<file path="src/rtl/apb_cmd_master.sv">
// APB requester: accepts one valid/ready command at a time, runs a single APB
// transfer with an access-phase timeout, and returns status on a response channel.
module apb_cmd_master #(
    parameter int ADDR_W  = 32,
    parameter int DATA_W  = 32,
    parameter int TIMEOUT = 16
) (
    input  logic              PCLK,
    input  logic              PRESETn,
    input  logic              cmd_valid,
    output logic              cmd_ready,
    input  logic              cmd_write,
    input  logic [ADDR_W-1:0] cmd_addr,
    input  logic [DATA_W-1:0] cmd_wdata,
    output logic              rsp_valid,
    input  logic              rsp_ready,
    output logic [DATA_W-1:0] rsp_rdata,
    output logic              rsp_slverr,
    output logic              rsp_timeout,
    output logic [7:0]        err_count,
    output logic              PSEL,
    output logic              PENABLE,
    output logic              PWRITE,
    output logic [ADDR_W-1:0] PADDR,
    output logic [DATA_W-1:0] PWDATA,
    input  logic [DATA_W-1:0] PRDATA,
    input  logic              PREADY,
    input  logic              PSLVERR
);

    // state  | meaning
    // IDLE   | waiting for a command, cmd_ready high
    // SETUP  | PSEL=1, PENABLE=0 for one cycle
    // ACCESS | PENABLE=1, waiting for PREADY or timeout
    // RESP   | response held until rsp_ready

    localparam int CNT_W = (TIMEOUT < 1) ? 1 : $clog2(TIMEOUT + 1);
    localparam logic [CNT_W-1:0] TO_LAST = CNT_W'((TIMEOUT == 0) ? 0 : TIMEOUT - 1);

    typedef enum logic [1:0] {IDLE, SETUP, ACCESS, RESP} state_t;

    state_t           state;
    logic [CNT_W-1:0] wait_cnt;

    assign cmd_ready = (state == IDLE);

    always_ff @(posedge PCLK or negedge PRESETn) begin
        if (!PRESETn) begin
            state       <= IDLE;
            PSEL        <= 1'b0;
            PENABLE     <= 1'b0;
            PWRITE      <= 1'b0;
            PADDR       <= '0;
            PWDATA      <= '0;
            rsp_valid   <= 1'b0;
            rsp_rdata   <= '0;
            rsp_slverr  <= 1'b0;
            rsp_timeout <= 1'b0;
            err_count   <= 8'd0;
            wait_cnt    <= '0;
        end else begin
            case (state)
                IDLE: begin
                    if (cmd_valid) begin
                        PADDR   <= cmd_addr;
                        PWDATA  <= cmd_wdata;
                        PWRITE  <= cmd_write;
                        PSEL    <= 1'b1;
                        PENABLE <= 1'b0;
                        state   <= SETUP;
                    end
                end
                SETUP: begin
                    PENABLE  <= 1'b1;
                    wait_cnt <= '0;
                    state    <= ACCESS;
                end
                ACCESS: begin
                    // PREADY wins over a timeout landing on the same cycle
                    if (PREADY) begin
                        PSEL        <= 1'b0;
                        PENABLE     <= 1'b0;
                        rsp_rdata   <= PWRITE ? '0 : PRDATA;
                        rsp_slverr  <= PSLVERR;
                        rsp_timeout <= 1'b0;
                        rsp_valid   <= 1'b1;
                        if (PSLVERR && err_count != 8'hFF)
                            err_count <= err_count + 8'd1;
                        state <= RESP;
                    end else if (TIMEOUT != 0 && wait_cnt == TO_LAST) begin
                        PSEL        <= 1'b0;
                        PENABLE     <= 1'b0;
                        rsp_rdata   <= '0;
                        rsp_slverr  <= 1'b0;
                        rsp_timeout <= 1'b1;
                        rsp_valid   <= 1'b1;
                        if (err_count != 8'hFF)
                            err_count <= err_count + 8'd1;
                        state <= RESP;
                    end else begin
                        wait_cnt <= wait_cnt + CNT_W'(1);
                    end
                end
                RESP: begin
                    if (rsp_ready) begin
                        rsp_valid <= 1'b0;
                        state     <= IDLE;
                    end
                end
                default: state <= IDLE;
            endcase
        end
    end

endmodule

</file>
<file path="config.mk">
export PLATFORM = asap7
export DESIGN_NAME = apb_cmd_master
export DESIGN_NICKNAME = d
export VERILOG_FILES = /design/src/rtl/apb_cmd_master.sv
export SDC_FILE = /design/constraint.sdc
export NUM_CORES = 1
export LEC_CHECK = 0
export ABC_CLOCK_PERIOD_IN_PS = 484
export BUFFER_PORTS_ARGS = -buffer_cell BUFx2_ASAP7_75t_R
export CAP_MARGIN = 20
export CELL_PAD_IN_SITES_DETAIL_PLACEMENT = 1
export CELL_PAD_IN_SITES_GLOBAL_PLACEMENT = 2
export CORE_MARGIN = 1.5
export CORE_UTILIZATION = 35
export CORNER = TC
export DETAILED_ROUTE_END_ITERATION = 12
export PLACE_DENSITY = 0.95
export SYNTH_ARGS = -nofsm -noshare
export SYNTH_HDL_FRONTEND = slang
export SYNTH_SLANG_ARGS = --single-unit
</file>
<file path="constraint.sdc">
# times in ps, capacitances in fF
create_clock -name PCLK -period 484 [get_ports PCLK]
set_input_delay 96.8 -clock PCLK [delete_from_list [all_inputs] [get_ports PCLK]]
set_output_delay 96.8 -clock PCLK [all_outputs]
set_load 3 [all_outputs]
</file>
<file path="asap7_excerpts/config.mk">
# From asap7/config.mk (excerpt)
# The design's config.mk overrides what is set with ?=.
export DONT_USE_CELLS          = *x1p*_ASAP7* *xp*_ASAP7*
export DONT_USE_CELLS          += SDF* ICG*
export PLACE_DENSITY ?= 0.60
export MIN_ROUTING_LAYER       ?= M2
export MIN_CLK_ROUTING_LAYER   ?= M4
export MAX_ROUTING_LAYER       ?= M7
</file>
<file path="asap7_excerpts/tech.lef">
# From asap7/lef/asap7_tech_1x_201209.lef (excerpt)
LAYER M2
  TYPE ROUTING ;
  DIRECTION HORIZONTAL ;
  WIDTH 0.018 ;
  PITCH 0.045 0.036 ;
END M2
LAYER M3
  TYPE ROUTING ;
  DIRECTION VERTICAL ;
  PITCH 0.036 ;
  WIDTH 0.018 ;
END M3
LAYER M4
  TYPE ROUTING ;
  DIRECTION HORIZONTAL ;
  PITCH 0.048 ;
  WIDTH 0.024 ;
END M4
LAYER M5
  TYPE ROUTING ;
  DIRECTION VERTICAL ;
  PITCH 0.048 ;
  WIDTH 0.024 ;
END M5
LAYER M6
  TYPE ROUTING ;
  DIRECTION HORIZONTAL ;
  PITCH 0.064 ;
  WIDTH 0.032 ;
END M6
LAYER M7
  TYPE ROUTING ;
  DIRECTION VERTICAL ;
  PITCH 0.064 ;
  WIDTH 0.032 ;
  TYPE ROUTING ;
  DIRECTION VERTICAL ;
END M7
# From asap7/lef/asap7sc7p5t_28_R_1x_220121a.lef (excerpt)
SITE asap7sc7p5t
  CLASS CORE ;
  SIZE 0.054 BY 0.270 ;
END asap7sc7p5t
</file>
<file path="asap7_excerpts/setRC.tcl">
# From asap7/setRC.tcl (excerpt)
# Resistance in kohm and capacitance in fF, per um of wire. Final timing uses extracted values instead.
set_layer_rc -layer M2 -resistance 4.62311E-02 -capacitance 1.84542E-01
set_layer_rc -layer M3 -resistance 3.63251E-02 -capacitance 1.53955E-01
set_layer_rc -layer M4 -resistance 2.03083E-02 -capacitance 1.89434E-01
set_layer_rc -layer M5 -resistance 1.93005E-02 -capacitance 1.71593E-01
set_layer_rc -layer M6 -resistance 1.18619E-02 -capacitance 1.76146E-01
set_layer_rc -layer M7 -resistance 1.25311E-02 -capacitance 1.47030E-01
set_wire_rc -signal -resistance 3.23151E-02 -capacitance 1.73323E-01
set_wire_rc -clock -resistance 5.13971E-02 -capacitance 1.44549E-01
</file>
<file path="asap7_excerpts/cells.lib">
/* An excerpt, not the whole library; the values are those that the flow read. Cells: for some kinds
   of gate, the type with the most instances after synthesis (run 1). Some cells of the worst setup
   path after layout (run 1) are included. Some of that path's arcs have their delay table, with
   only the index points near the path's slews and loads. All files have the units and conditions of
   the first. Everything else is left out. */
/* asap7/lib/NLDM/asap7sc7p5t_AO_RVT_TT_nldm_211120.lib.gz */
library (asap7sc7p5t_AO_RVT_TT_nldm_211120) {
  delay_model : table_lookup;
  capacitive_load_unit (1,ff);
  leakage_power_unit : "1pW";
  time_unit : "1ps";
  voltage_unit : "1V";
  nom_temperature : 25;
  nom_voltage : 0.7;
  operating_conditions (PVT_0P7V_25C) {
    process : 1;
    temperature : 25;
    voltage : 0.7;
  }
  cell (AO21x1_ASAP7_75t_R) {
    area : 0.08748;
    leakage_power () {
      value : 121.333;
    }
    pin (Y) {
      direction : output;
      function : "(A1 * A2) + (B)";
    }
    pin (A1) {
      direction : input;
      capacitance : 0.556025;
      rise_capacitance : 0.556025;
      fall_capacitance : 0.547479;
    }
    pin (A2) {
      direction : input;
      capacitance : 0.57002;
      rise_capacitance : 0.57002;
      fall_capacitance : 0.56961;
    }
    pin (B) {
      direction : input;
      capacitance : 0.570737;
      rise_capacitance : 0.56451;
      fall_capacitance : 0.570737;
    }
  }
}
/* asap7/lib/NLDM/asap7sc7p5t_INVBUF_RVT_TT_nldm_220122.lib.gz */
library (asap7sc7p5t_INVBUF_RVT_TT_nldm_211120) {
  lu_table_template (delay_template_7x7_x1) {
    variable_1 : input_net_transition;
    variable_2 : total_output_net_capacitance;
  }
  cell (BUFx2_ASAP7_75t_R) {
    area : 0.0729;
    leakage_power () {
      value : 136.426;
    }
    pin (Y) {
      direction : output;
      function : "A";
      timing () {
        related_pin : "A";
        timing_sense : positive_unate;
        timing_type : combinational;
        cell_fall (delay_template_7x7_x1) {
          index_1 ("10, 20");
          index_2 ("1.44, 2.88, 5.76, 11.52");
          values ( \
            "20.1543, 23.2247, 28.4881, 38.1668", \
            "23.8343, 26.8191, 32.0155, 41.7962" \
          );
        }
      }
    }
    pin (A) {
      direction : input;
      capacitance : 0.534279;
      rise_capacitance : 0.534279;
      fall_capacitance : 0.53423;
    }
  }
  cell (INVx1_ASAP7_75t_R) {
    area : 0.04374;
    leakage_power () {
      value : 51.1588;
    }
    pin (Y) {
      direction : output;
      function : "!A";
    }
    pin (A) {
      direction : input;
      capacitance : 0.619928;
      rise_capacitance : 0.619928;
      fall_capacitance : 0.619647;
    }
  }
}
/* asap7/lib/NLDM/asap7sc7p5t_SEQ_RVT_TT_nldm_220123.lib */
library (asap7sc7p5t_SEQ_RVT_TT_nldm_220123) {
  lu_table_template (delay_template_7x7) {
    variable_1 : input_net_transition;
    variable_2 : total_output_net_capacitance;
  }
  cell (DFFASRHQNx1_ASAP7_75t_R) {
    area : 0.37908;
    leakage_power () {
      value : 288.555;
    }
    pin (QN) {
      direction : output;
      function : "IQN";
      timing () {
        related_pin : "CLK";
        timing_sense : non_unate;
        timing_type : rising_edge;
        cell_fall (delay_template_7x7) {
          index_1 ("10, 20, 40");
          index_2 ("5.76, 11.52");
          values ( \
            "82.3745, 103.994", \
            "85.7377, 107.359", \
            "91.4094, 113.046" \
          );
        }
      }
    }
    pin (CLK) {
      direction : input;
      capacitance : 0.462899;
      rise_capacitance : 0.462899;
      fall_capacitance : 0.461096;
    }
    pin (D) {
      direction : input;
      capacitance : 0.561679;
      rise_capacitance : 0.561679;
      fall_capacitance : 0.558755;
    }
    pin (RESETN) {
      direction : input;
      capacitance : 0.73979;
      rise_capacitance : 0.73979;
      fall_capacitance : 0.737324;
    }
    pin (SETN) {
      direction : input;
      capacitance : 1.07945;
      rise_capacitance : 1.07724;
      fall_capacitance : 1.07945;
    }
    ff (IQN,IQNN) {
      clear : "!SETN";
      clocked_on : "CLK";
      next_state : "!D";
      preset : "!RESETN";
    }
  }
}
/* asap7/lib/NLDM/asap7sc7p5t_SIMPLE_RVT_TT_nldm_211120.lib.gz */
library (asap7sc7p5t_SIMPLE_RVT_TT_nldm_211120) {
  lu_table_template (delay_template_7x7_x1) {
    variable_1 : input_net_transition;
    variable_2 : total_output_net_capacitance;
  }
  cell (AND2x2_ASAP7_75t_R) {
    area : 0.08748;
    leakage_power () {
      value : 149.786;
    }
    pin (Y) {
      direction : output;
      function : "(A * B)";
      timing () {
        related_pin : "A";
        timing_sense : positive_unate;
        timing_type : combinational;
        cell_fall (delay_template_7x7_x1) {
          index_1 ("40, 80, 160");
          index_2 ("2.88, 5.76");
          values ( \
            "35.2617, 40.5906", \
            "45.4473, 51.0381", \
            "59.8294, 65.762" \
          );
        }
      }
    }
    pin (A) {
      direction : input;
      capacitance : 0.483326;
      rise_capacitance : 0.483326;
      fall_capacitance : 0.470103;
    }
    pin (B) {
      direction : input;
      capacitance : 0.526322;
      rise_capacitance : 0.526025;
      fall_capacitance : 0.526322;
    }
  }
}
</file>
Yosys cells after proc, flatten, opt, wreduce, memory -nomap -nowiden
Cells that the tools add are included.
Cells by class
  add/subtract/negate cells: 2
  eq/ne operators: 11
  multiplexer cells: 27
  reductions and logical operators: 16
Operators by type and width (number)
  two-way mux 32 bit: 3
  two-way mux 8 bit: 4
  AND reduction 3 bit: 5
  two-way mux 5 bit: 2
  case mux 5 bit (2 select lines): 1
  nonzero test 2 bit: 5
  two-way mux 1 bit: 9
  adder 8 x 1 -> 8 bit (second input constant): 1
  two-way mux 2 bit: 4
  != test 2 bit (second input constant): 4
  != test 8 bit (second input constant): 1
  case mux 2 bit (4 select lines): 1
  adder 5 x 1 -> 5 bit (second input constant): 1
  equality test 5 x 4 -> 1 bit (second input constant): 1
  equality test 2 bit (second input constant): 2
  case mux 1 bit (2 select lines): 2
  AND reduction 2 bit: 2
  AND reduction 4 bit: 1
  != test 3 bit (second input constant): 1
  case mux 1 bit (3 select lines): 1
  nonzero test 3 bit: 1
  equality test 2 x 1 -> 1 bit (second input constant): 1
  zero test 2 bit: 1
  != test 2 x 1 -> 1 bit (second input constant): 1
  logical AND 1 bit: 1
Word-level totals
  flip-flop bits (word level): 117
  bits of input ports: 103
  output and inout bits: 111

Longest topological paths before layout
Gate-level depths: netlist (run 1).
  depth after elaboration: 4
  depth in mapped cells: 7
  mapped depth without buffers: 5

Least setup slack after synthesis (run 1)
No wires, ideal clock.
  kind: input-to-reg
  start: input port PREADY
  end: register err_count[3]
  arrival time: 238.8 ps
  data required time: 455.4 ps
  path slack: 216.6 ps
  stages on the path: 6
  path buffers: 1
  cells stage by stage: INVx1 -> OR2x2 -> BUFx2 -> AND3x1 -> AND3x1 -> XNOR2x1
Between the ends
  cells in the longest elaborated chain, start to end: 2
  elaborated cells on any way between the ends: 5
  those cells by class: eq/ne: 1; mux: 1; reduce/logical: 3
RTL lines
  start, declared: line 27  | input logic PREADY,
  != test 2 x 1 -> 1 bit (no line) / nonzero test 2 bit (equally long branches)
  AND reduction 4 bit (no line)
  end signal, assigned: line 88  | err_count <= err_count + 8'd1;
  end signal, assigned: line 98  | err_count <= err_count + 8'd1;
  end, declared: line 20  | output logic [7:0] err_count,
Several ways; a longest one is shown, not always the timed one.
A chain may end at the register's enable or synchronous reset.

Final worst setup path (run 1)
  start: register state[1]
  end: output port cmd_ready
Between the ends
  cells in the longest elaborated chain, start to end: 1
RTL lines
  start, declared: line 42  | state_t state;
  start signal, assigned: line 49  | state <= IDLE;
  start signal, assigned: line 70  | state <= SETUP;
  start signal, assigned: line 76  | state <= ACCESS;
  zero test 2 bit: line 45  | assign cmd_ready = (state == IDLE);
  end, declared: line 11  | output logic cmd_ready,
Every way passes these cells.

The excerpt's cells in the synthesized netlist (run 1)
Cells by type
  INVx1: number 119, total area 5.205 um2
  DFFASRHQNx1: number 117, total area 44.352 um2
  AO21x1: number 102, total area 8.923 um2
  AND2x2: number 68, total area 5.949 um2
  BUFx2: number 20, total area 1.458 um2
  other types (25): number 98, total area 10.002 um2
  total: number 524, total area 75.889 um2

Worst setup path after layout (run 1), arc by arc
Extracted parasitics: loads include the wires, and delays are computed at the effective capacitance, not at the whole load.
Launch
  kind: reg-to-output
  clock arrival at the launching flip-flop: 81.8 ps
Arcs
  DFFASRHQNx1: timing arc CLK->QN, edge in and out rise->fall, input wire delay 0.0 ps, input slew 14.7 ps, fanout 10, load capacitance 9.25 fF, arc delay 96.7 ps, output arrival 178.6 ps
  AND2x2: timing arc A->Y, edge in and out fall->fall, input wire delay 0.3 ps, input slew 82.7 ps, fanout 3, load capacitance 3.07 fF, arc delay 46.1 ps, output arrival 225.0 ps
  BUFx2: timing arc A->Y, edge in and out fall->fall, input wire delay 0.5 ps, input slew 17.9 ps, fanout 1, load capacitance 3.87 fF, arc delay 27.3 ps, output arrival 252.8 ps
At the end point
  arrival time: 254.1 ps
  data required time: 387.2 ps
  path slack: 133.1 ps

==> out/metrics.cfg, run 1 <==
[route]
via_per_inst=6.00
drc=0
drtIter0Drc=123
first_pass_iters=4
antenna_left=0
vias=5823
wire_per_inst_um=1.99
wirelength_um=1940

[place]
io_buffers=213
placedCellCount=939
hpwl_um=1450
gp_congestion=0.518

[run_status]
run_status=completed

[sta]
fin_crit_ps=351
rsz0062_at_grt=false
final.period_utilization_pct=72.5
hold_viol=0
clock.fmax_mhz=2850
slew_headroom_pct=19.5
worst_slew_pin_slew_ps=258
slew_violations=0
finClkSkew_ps=5.06
tns_ps=0
finalSetupViolations=0

[worst_hold_path]
hold_class=primary input to async pin

[clock_network]
clkSlewWorstSetupHoldPaths_ps=16
post_cts_resized=0
insertion_delay_ps=82
cts-root-buf=BUFx4
numCtsBuffers=17
hold_buffers=0
htreeDepth=4
cts_max_path_buffers=2
postCtsSetupBuffers=0
clock_sinks=117
cts_tree=built

[grt]
grt_pass1_wl_um=2990
grt_max_degree=90
grtUsageTotal_pct=7.44
grt_pass1_vias=5474
overflow=0

[final_layout]
diodes=0
drive_above_1_share_pct=38.5
syn2layout_area_growth_pct=36.1
stdcell_count=971
nNetsFinal=953
utilization_pct=48.2
filler_cell_count=1493

[yosys]
synth-simple-area-share_pct=15.8
synth_seq_cells=117
synth_fa_ha_area_share_pct=0
synth-xor-area-share_pct=1.15
postSynthAreaPerCell_um2=0.145
async_flop_share_pct=100
synthFlopType=DFFASRHQNx1
syn_area_um2=75.9
synth-seq-area-share_pct=58.4
netlist_top_cells_count=INVx1, DFFASRHQNx1, AO21x1
synth_largest_area_cell=DFFASRHQNx1
synth.distinct_cells=30
synth_comb_area_leader=simple AND/OR/NAND/NOR gates
synth_top_area_share_pct=58.4
yosysWarningCount=1
postSynthCellCount=524
synth_compound_area_share_pct=14.7
post-synth-top-count-cell=INVx1
synth_top_cells_by_area=DFFASRHQNx1, AO21x1, AND2x2

[power]
ir_worst_vdd_mv=3.45
p_per_area_mw_per_mm2=13500
finalPower_mw=1.40
p_leak_nw=73.9

[flow_run]
drv_cap=0

[setup_path]
crit_arrival_ps=254
slowest_stage=DFFASRHQNx1
crit_type=register to primary output
end_kind=primary output
start_kind=register
slowest_delay_ps=97
critPathMaxFanout=10
cp_top_family=flip-flops
critPathBufInv=1
path_cells=AND2x2, BUFx2
crit_required_ps=387

[floorplanning]
ios=214
placementRows=54
core_um2=214
die_h_um=17.7
dieArea_um2=314
start_util_pct=35.4
die_w_um=17.7

## layout by cell type, fill, tap and decap left out, types with 3 or more instances in the layout
master	instances
BUFx2	212
INVx1	119
DFFASRHQNx1	117
TIEHIx1	117
AO21x1	102
AND2x2	68
AND3x1	42
BUFx10	19
NOR2x1	5
XNOR2x1	5
OR2x2	4
AOI21x1	4
INVx5	4
AO32x1	4
INVx6	4
BUFx3	4
OR3x1	3
OA211x2	3
AND4x1	3
## flip-flops by register name, indices dropped and copies added, names as in the netlist, 2 cells and up
name and cells:
wait_cnt 5, rsp_rdata 32, err_count 8, PADDR 32, PWDATA 32, state 2
## final timing paths
kind	startpoint	end	slack [ps]	cells past startpoint
setup / recovery	state[1]	cmd_ready	133	2
hold / removal	PRESETn	rsp_rdata[28]	20	1
setup reg to reg	state[1]	err_count[4]	136	5
hold reg to reg	rsp_timeout	rsp_timeout	59	1
max in group asynchronous	PRESETn	rsp_rdata[19]	311	2
min in group PCLK	PSLVERR	rsp_slverr	39	2
## routing by layer
metal  GRT usage, %  vias to the layer above  wire length [µm]
M5             3.88                        0               155
M3             12.9                      371               821
M1                -                     2164                 -
M6                0                        0                 0
M4             4.60                      145               231
M7                0                        -                 0
M2             15.8                     3143               726
## metrics by stage
step | instance area (µm²) | hold slack [ps] | setup WS (ps)
floorplan | 81.0 | 56.3 | 217
global placement | 98.0 | 58.6 | 139
detailed placement | 98.0 | 60.1 | 135
CTS | 103 | 20.4 | 129
global route | 103 | 16.1 | 122
finish | 103 | 20.1 | 133
## where the power goes
part	leakage [nW]	internal, mW	switching, mW	total [mW]
Combinational	47.2	0.248	0.336	0.584
Sequential	19.2	0.434	0.0537	0.488
Clock	7.55	0.190	0.137	0.327
Total	73.9	0.872	0.526	1.40
## cell families after synthesis
logic type / Yosys count
XOR/XNOR: 5
AND/OR/NAND/NOR: 134
buffers and inverters: 147
AO/OA/AOI/OAI: 120
flip-flops: 117
other: 1
## area by class of cell
cell class | instances | area, µm² | share of cell area [%]
timing repair buffer | 218 | 16.1 | 15.6
clock buffer | 21 | 4.16 | 4.02
multi-input combinational | 259 | 24.0 | 23.2
tie | 117 | 5.12 | 4.96
inverter | 120 | 5.31 | 5.14
clock inverter | 11 | 1.09 | 1.06
sequential | 117 | 44.4 | 42.9
tap | 108 | 3.15 | 3.05
## worst reg2reg max path, delay by kind of cell, from the launching register on
kind / cells / stage delay [ps]
XOR/XNOR: 1 / 24
flip-flops: 1 / 97
AND/OR/NAND/NOR: 2 / 101
buffers and inverters: 1 / 26
AO/OA/AOI/OAI: 1 / 77
No activity file was read; power rests on OpenSTA's default activity.
==> inputs of run 2 (changes only) <==
==> config.mk (replaced) <==
export PLATFORM = asap7
export DESIGN_NAME = apb_cmd_master
export DESIGN_NICKNAME = d
export VERILOG_FILES = /design/src/rtl/apb_cmd_master.sv
export SDC_FILE = /design/constraint.sdc
export NUM_CORES = 1
export LEC_CHECK = 0
export ABC_AREA = 1
export ABC_CLOCK_PERIOD_IN_PS = 320
export BUFFER_PORTS_ARGS = -buffer_cell BUFx2_ASAP7_75t_R
export CAP_MARGIN = 20
export CELL_PAD_IN_SITES_DETAIL_PLACEMENT = 1
export CELL_PAD_IN_SITES_GLOBAL_PLACEMENT = 2
export CORE_MARGIN = 1.5
export CORE_UTILIZATION = 29
export CORNER = TC
export DETAILED_ROUTE_END_ITERATION = 12
export PLACE_DENSITY = 0.84
export SYNTH_ARGS = -nofsm -noshare
export SYNTH_HDL_FRONTEND = slang
export SYNTH_SLANG_ARGS = --single-unit
==> constraint.sdc (replaced) <==
# times in ps, capacitances in fF
create_clock -name PCLK -period 320 [get_ports PCLK]
set_input_delay 64 -clock PCLK [delete_from_list [all_inputs] [get_ports PCLK]]
set_output_delay 64 -clock PCLK [all_outputs]
set_load 3 [all_outputs]
==> run 2 against run 1 <==
  * Utilization down 6.6 points
  * Clock power up 47%
  * Wire length up 13%
  * Via count up 8.2%
  * Non-clock buffer count up 77
  * Critical endpoint is now rsp_rdata[27]
  * Largest cell class unchanged
  * Highest routed layer unchanged
==> out/metrics.cfg, run 2 <==
[yosys]
yosysWarningCount=1  ; unchanged
netlist_top_cells_count=INVx1, DFFASRHQNx1, NOR2x1
synth_seq_cells=117  ; unchanged
post-synth-top-count-cell=INVx1
synth_top_cells_by_area=DFFASRHQNx1, NOR2x1, INVx1
synth-seq-area-share_pct=55.0  ; -3.4 points
syn_area_um2=80.6  ; +6.2%
postSynthCellCount=573  ; +9.4%
synth_largest_area_cell=DFFASRHQNx1
synthFlopType=DFFASRHQNx1
synth.distinct_cells=25  ; -17%
async_flop_share_pct=100  ; unchanged
postSynthAreaPerCell_um2=0.141  ; -2.8%
synth_top_area_share_pct=55.0  ; -3.4 points

[floorplanning]
placementRows=61  ; +13%
die_w_um=19.7  ; +11%
ios=214  ; unchanged
die_h_um=19.7  ; +11%
start_util_pct=29.4  ; -6.0 points
dieArea_um2=387  ; +23%
core_um2=274  ; +28%

[route]
antenna_left=0  ; unchanged
vias=6300  ; +8.2%
drtIter0Drc=84  ; -32%
first_pass_iters=4  ; unchanged
wire_per_inst_um=1.97  ; -1.3%
via_per_inst=5.69  ; -5.2%
drc=0  ; unchanged
wirelength_um=2180  ; +13%

[setup_path]
start_kind=register
crit_required_ps=378  ; -9 ps
crit_type=register to register
critPathMaxFanout=32  ; +22
crit_arrival_ps=356  ; +101 ps
reg2reg_slack_ps=22  ; -114 ps
end_kind=register

[final_layout]
drive_above_1_share_pct=35.4  ; -3.1 points
final_cell_mix=BUFx2, INVx1, DFFASRHQNx1, TIEHIx1, NOR2x1
filler_cell_count=1828  ; +22%
stdcell_count=1108  ; +14%
layout_commonest_cell=BUFx2
largestRegisters=PADDR: 32 flops, PWDATA: 32 flops, rsp_rdata: 32 flops
diodes=0  ; unchanged
multi_input_area_um2=26.9  ; +12%
nNetsFinal=1076  ; +13%
fin_area_um2=114  ; +10%
syn2layout_area_growth_pct=41.3
seqCellArea_um2=44.4  ; unchanged

[place]
place_ws_ps=24.0  ; -111 ps
place_area_um2=104  ; +6.2%
placedCellCount=1010  ; +7.6%
gp_congestion=0.544  ; +5.0%
io_buffers=213  ; unchanged
hpwl_um=1600  ; +10%

[power]
ir_worst_vdd_mv=6.36  ; +84%
p_per_area_mw_per_mm2=21900  ; +61%
p_leak_nw=76.6  ; +3.6%

[sta]
rsz0062_at_grt=false
fin_crit_ps=298
finClkSkew_ps=4.67  ; -0.385 ps
tns_ps=0  ; unchanged
finalSetupViolations=0  ; unchanged
finalWorstSetupSlack_ps=22.4  ; -111 ps
hold_viol=0  ; unchanged
slew_violations=0  ; unchanged
final.period_utilization_pct=93.0
worst_slew_pin_slew_ps=111  ; -147 ps
slew_headroom_pct=65.3  ; +46 points
clock.fmax_mhz=3360

[clock_network]
numCtsBuffers=17  ; unchanged
cts_max_path_buffers=2  ; unchanged
clock_sinks=117  ; unchanged
insertion_delay_ps=82  ; about the same
cts_tree=built
postCtsSetupBuffers=0  ; unchanged
cts-root-buf=BUFx4
clkSlewWorstSetupHoldPaths_ps=15  ; about the same
htreeDepth=4  ; unchanged

[run_status]
run_status=completed

[grt]
grt_pass1_wl_um=3310  ; +11%
overflow=0  ; unchanged
grt_max_degree=56  ; -38%
grt_pass1_vias=6115  ; +12%
grtUsageTotal_pct=6.72  ; -0.72 points

[flow_run]
drv_cap=0  ; unchanged

[worst_hold_path]
hold_class=primary input to async pin

## run 2: per-layer routing
metal	share of wire (%)	global-route usage [%]	wire length, µm	vias up
M1	-	-	-	2429
M4	13	4.62	275	102
M5	5.1	2.59	112	0
M6	0	0	0	0
M7	0	0	0	-
M2	41	15.1	895	3373
M3	41	11.3	897	396
## run 2: path summary, 6_finish.rpt
path	startpoint	end	cells after the start
setup / recovery	state[0]	rsp_rdata[27]	6
hold / removal	PRESETn	err_count[5]	2
setup reg to reg	state[0]	rsp_rdata[27]	6
hold reg to reg	rsp_rdata[26]	rsp_rdata[26]	1
max in group asynchronous	PRESETn	PWDATA[16]	3
min in group PCLK	PSLVERR	rsp_slverr	3
## run 2: cell families after synthesis
kind of cell / synth area share (%)
simple gates: 16.1
xor+xnor: 1.79
other cells: 0.0542
flops: 55.0
buf+inv: 11.6
compound gates: 15.4
## run 2: area by class of cell
| type | instances | share of cell area (%) |
|---|---|---|
| sequential | 117 | 38.9 |
| multi-input combinational | 268 | 23.6 |
| timing repair buffer | 295 | 19.4 |
| inverter | 157 | 6.05 |
| tie | 117 | 4.49 |
| clock buffer | 22 | 3.69 |
| tap | 122 | 3.12 |
| clock inverter | 10 | 0.742 |
## run 2: critical path, stage by stage, from the launching register on
cell         delay [ps]
DFFASRHQNx1          71
INVx1                30
NOR2x2               27
INVx1                27
BUFx3                50
OR4x1                51
OAI21x1              11
## run 2: timing repair
action / in CTS / in global routing
gates resized for setup: 0 / 0
endpoints found under the hold margin: 74 / 20
hold buffers: 46 / 20
## run 2: power by group
group,internal (mW),total (mW),switching [mW]
registers,0.712,0.877,0.165
logic,0.487,1.13,0.645
clock network,0.282,0.482,0.200
## run 2: stage by stage
stage / hold slack, ps / util (%) / total power, mW
floorplan: 42.8 / - / 1.67
global placement: 56.5 / 38.0 / 2.00
detailed placement: 56.8 / 38.0 / 2.01
CTS: 0.0214 / 41.1 / 2.51
global route: 2.67 / 41.6 / 2.59
finish: 4.30 / 41.6 / 2.49
==> inputs of run 3 (changes only) <==
--- a/config.mk
+++ b/config.mk
@@ -9,13 +9,13 @@
 export ABC_CLOCK_PERIOD_IN_PS = 320
 export BUFFER_PORTS_ARGS = -buffer_cell BUFx2_ASAP7_75t_R
 export CAP_MARGIN = 20
-export CELL_PAD_IN_SITES_DETAIL_PLACEMENT = 1
-export CELL_PAD_IN_SITES_GLOBAL_PLACEMENT = 2
+export CELL_PAD_IN_SITES_DETAIL_PLACEMENT = 0
+export CELL_PAD_IN_SITES_GLOBAL_PLACEMENT = 1
 export CORE_MARGIN = 1.5
-export CORE_UTILIZATION = 29
+export CORE_UTILIZATION = 36
 export CORNER = TC
 export DETAILED_ROUTE_END_ITERATION = 12
-export PLACE_DENSITY = 0.84
+export PLACE_DENSITY = 0.85
 export SYNTH_ARGS = -nofsm -noshare
 export SYNTH_HDL_FRONTEND = slang
 export SYNTH_SLANG_ARGS = --single-unit
==> run 3 against run 2 <==
  * Die area down 17%
  * Global-route usage increased by 0.58 points
  * Worst setup slack improved by 0.55 ps
  * Power shrank 0.18%
  * Non-clock buffer count rose by 1
  * Maximum frequency grew 0.18%
==> out/metrics.cfg, run 3 (synthesis results as in run 2) <==
[floorplanning]
die_w_um=18.0  ; -8.7%
start_util_pct=37.1  ; +7.7 points
ios=214  ; unchanged
core_um2=217  ; -21%
placementRows=54  ; -11%
die_h_um=18.0  ; -8.7%
dieArea_um2=323  ; -17%

[route]
drtIter0Drc=180  ; +110%
via_per_inst=5.61  ; -1.4%
wire_per_inst_um=1.78  ; -9.7%
wirelength_um=1950  ; -11%
drc=0  ; unchanged
vias=6139  ; -2.6%
first_pass_iters=3  ; -1
antenna_left=0  ; unchanged

[sta]
fin_crit_ps=297  ; -0.545 ps
clock.fmax_mhz=3370  ; +0.18%
slew_headroom_pct=64.9  ; -0.36 points
finalSetupViolations=0  ; unchanged
final.period_utilization_pct=92.8  ; -0.17 points
hold_viol=0  ; unchanged
rsz0062_at_grt=false
tns_ps=0  ; unchanged
finClkSkew_ps=5.26  ; +0.591 ps
slew_violations=0  ; unchanged
worst_slew_pin_slew_ps=112  ; +1.16 ps

[worst_hold_path]
hold_class=primary input to register

[grt]
grt_max_degree=51  ; -8.9%
grt_pass1_vias=5812  ; -5.0%
grt_pass1_wl_um=3030  ; -8.3%
overflow=0  ; unchanged
grtUsageTotal_pct=7.30  ; +0.58 points

[place]
gp_congestion=0.542  ; -0.26%
hpwl_um=1450  ; -9.3%
io_buffers=213  ; unchanged
place_area_um2=104  ; -0.25%

[power]
ir_worst_vdd_mv=5.70  ; -10%
p_per_area_mw_per_mm2=21800  ; -0.13%
p_leak_nw=77.1  ; +0.69%

[final_layout]
drive_above_1_share_pct=35.6  ; +0.17 points
largestRegisters=PADDR: 32 flops, PWDATA: 32 flops, rsp_rdata: 32 flops
syn2layout_area_growth_pct=41.2  ; about the same
nNetsFinal=1077  ; +0.093%
fin_area_um2=114  ; about the same
layout_commonest_cell=BUFx2
filler_cell_count=1192  ; -35%
final_cell_mix=BUFx2, INVx1, DFFASRHQNx1, TIEHIx1, NOR2x1
diodes=0  ; unchanged

[run_status]
run_status=completed

[setup_path]
end_kind=primary output
crit_arrival_ps=233  ; -122 ps
crit_type=register to primary output
start_kind=register
critPathMaxFanout=7  ; -78%
crit_required_ps=256  ; -122 ps

[clock_network]
postCtsSetupBuffers=0  ; unchanged
clkSlewWorstSetupHoldPaths_ps=16  ; about the same
insertion_delay_ps=82  ; about the same
numCtsBuffers=17  ; unchanged
htreeDepth=4  ; unchanged
cts-root-buf=BUFx4
cts_tree=built
cts_max_path_buffers=2  ; unchanged
clock_sinks=117  ; unchanged

[flow_run]
drv_cap=0  ; unchanged

==> run 3: stage by stage <==
step	util, %	power (mW)	hold WS [ps]	cells	setup WS (ps)
2_1_floorplan	-	1.67	42.8	689	47.9
3_3_place_gp	47.8	2.00	55.8	997	18.9
3_5_place_dp	47.8	2.01	56.1	997	13.6
4_1_cts	51.7	2.50	0.00891	1077	15.2
5_1_grt	52.4	2.59	0.837	1095	13.5
6_report	52.4	2.49	5.57	1095	22.9
==> run 3: report_power, final <==
part	total (mW)	leakage [nW]	internal [mW]	switching, mW
sequential	0.879	19.3	0.712	0.167
combinational	1.13	50.5	0.490	0.635
clock	0.482	7.33	0.277	0.205
==> run 3: critical path, stage by stage (launching register included) <==
cell         delay, ps
DFFASRHQNx1         70
BUFx3               32
AND2x2              24
BUFx2               24
==> run 3: layer usage <==
layer / track usage, % / wire length [µm]
M3: 12.1 / 792
M4: 5.22 / 277
M7: 0 / 0
M6: 0 / 0
M5: 2.57 / 93
M2: 16.7 / 781
==> run 3: area by class of cell <==
cell class | count | area (µm²) | area share, %
clock buffers | 20 | 3.98 | 3.50
tie cells | 117 | 5.12 | 4.49
inverters | 157 | 6.90 | 6.06
multi-input cells | 268 | 27.0 | 23.7
flip-flops and latches | 117 | 44.4 | 39.0
repair buffers | 296 | 22.2 | 19.5
well taps | 108 | 3.15 | 2.77
clock inverters | 12 | 1.14 | 0.999
==> run 3: timing repair <==
action	CTS	global route
setup endpoints to repair	0	2
endpoints found under the hold margin	76	18
gates resized for setup	0	1
hold buffers	48	18
==> run 3: path summary, 6_finish.rpt <==
kind	start	to	slack (ps)	depth (start not counted)
max	state[1]	cmd_ready	23	3
min	PSLVERR	rsp_slverr	6	3
max reg2reg	state[0]	err_count[4]	28	7
min reg2reg	rsp_slverr	rsp_slverr	55	1
max in group asynchronous	PRESETn	PADDR[25]	201	3
min in group asynchronous	PRESETn	err_count[3]	7	2
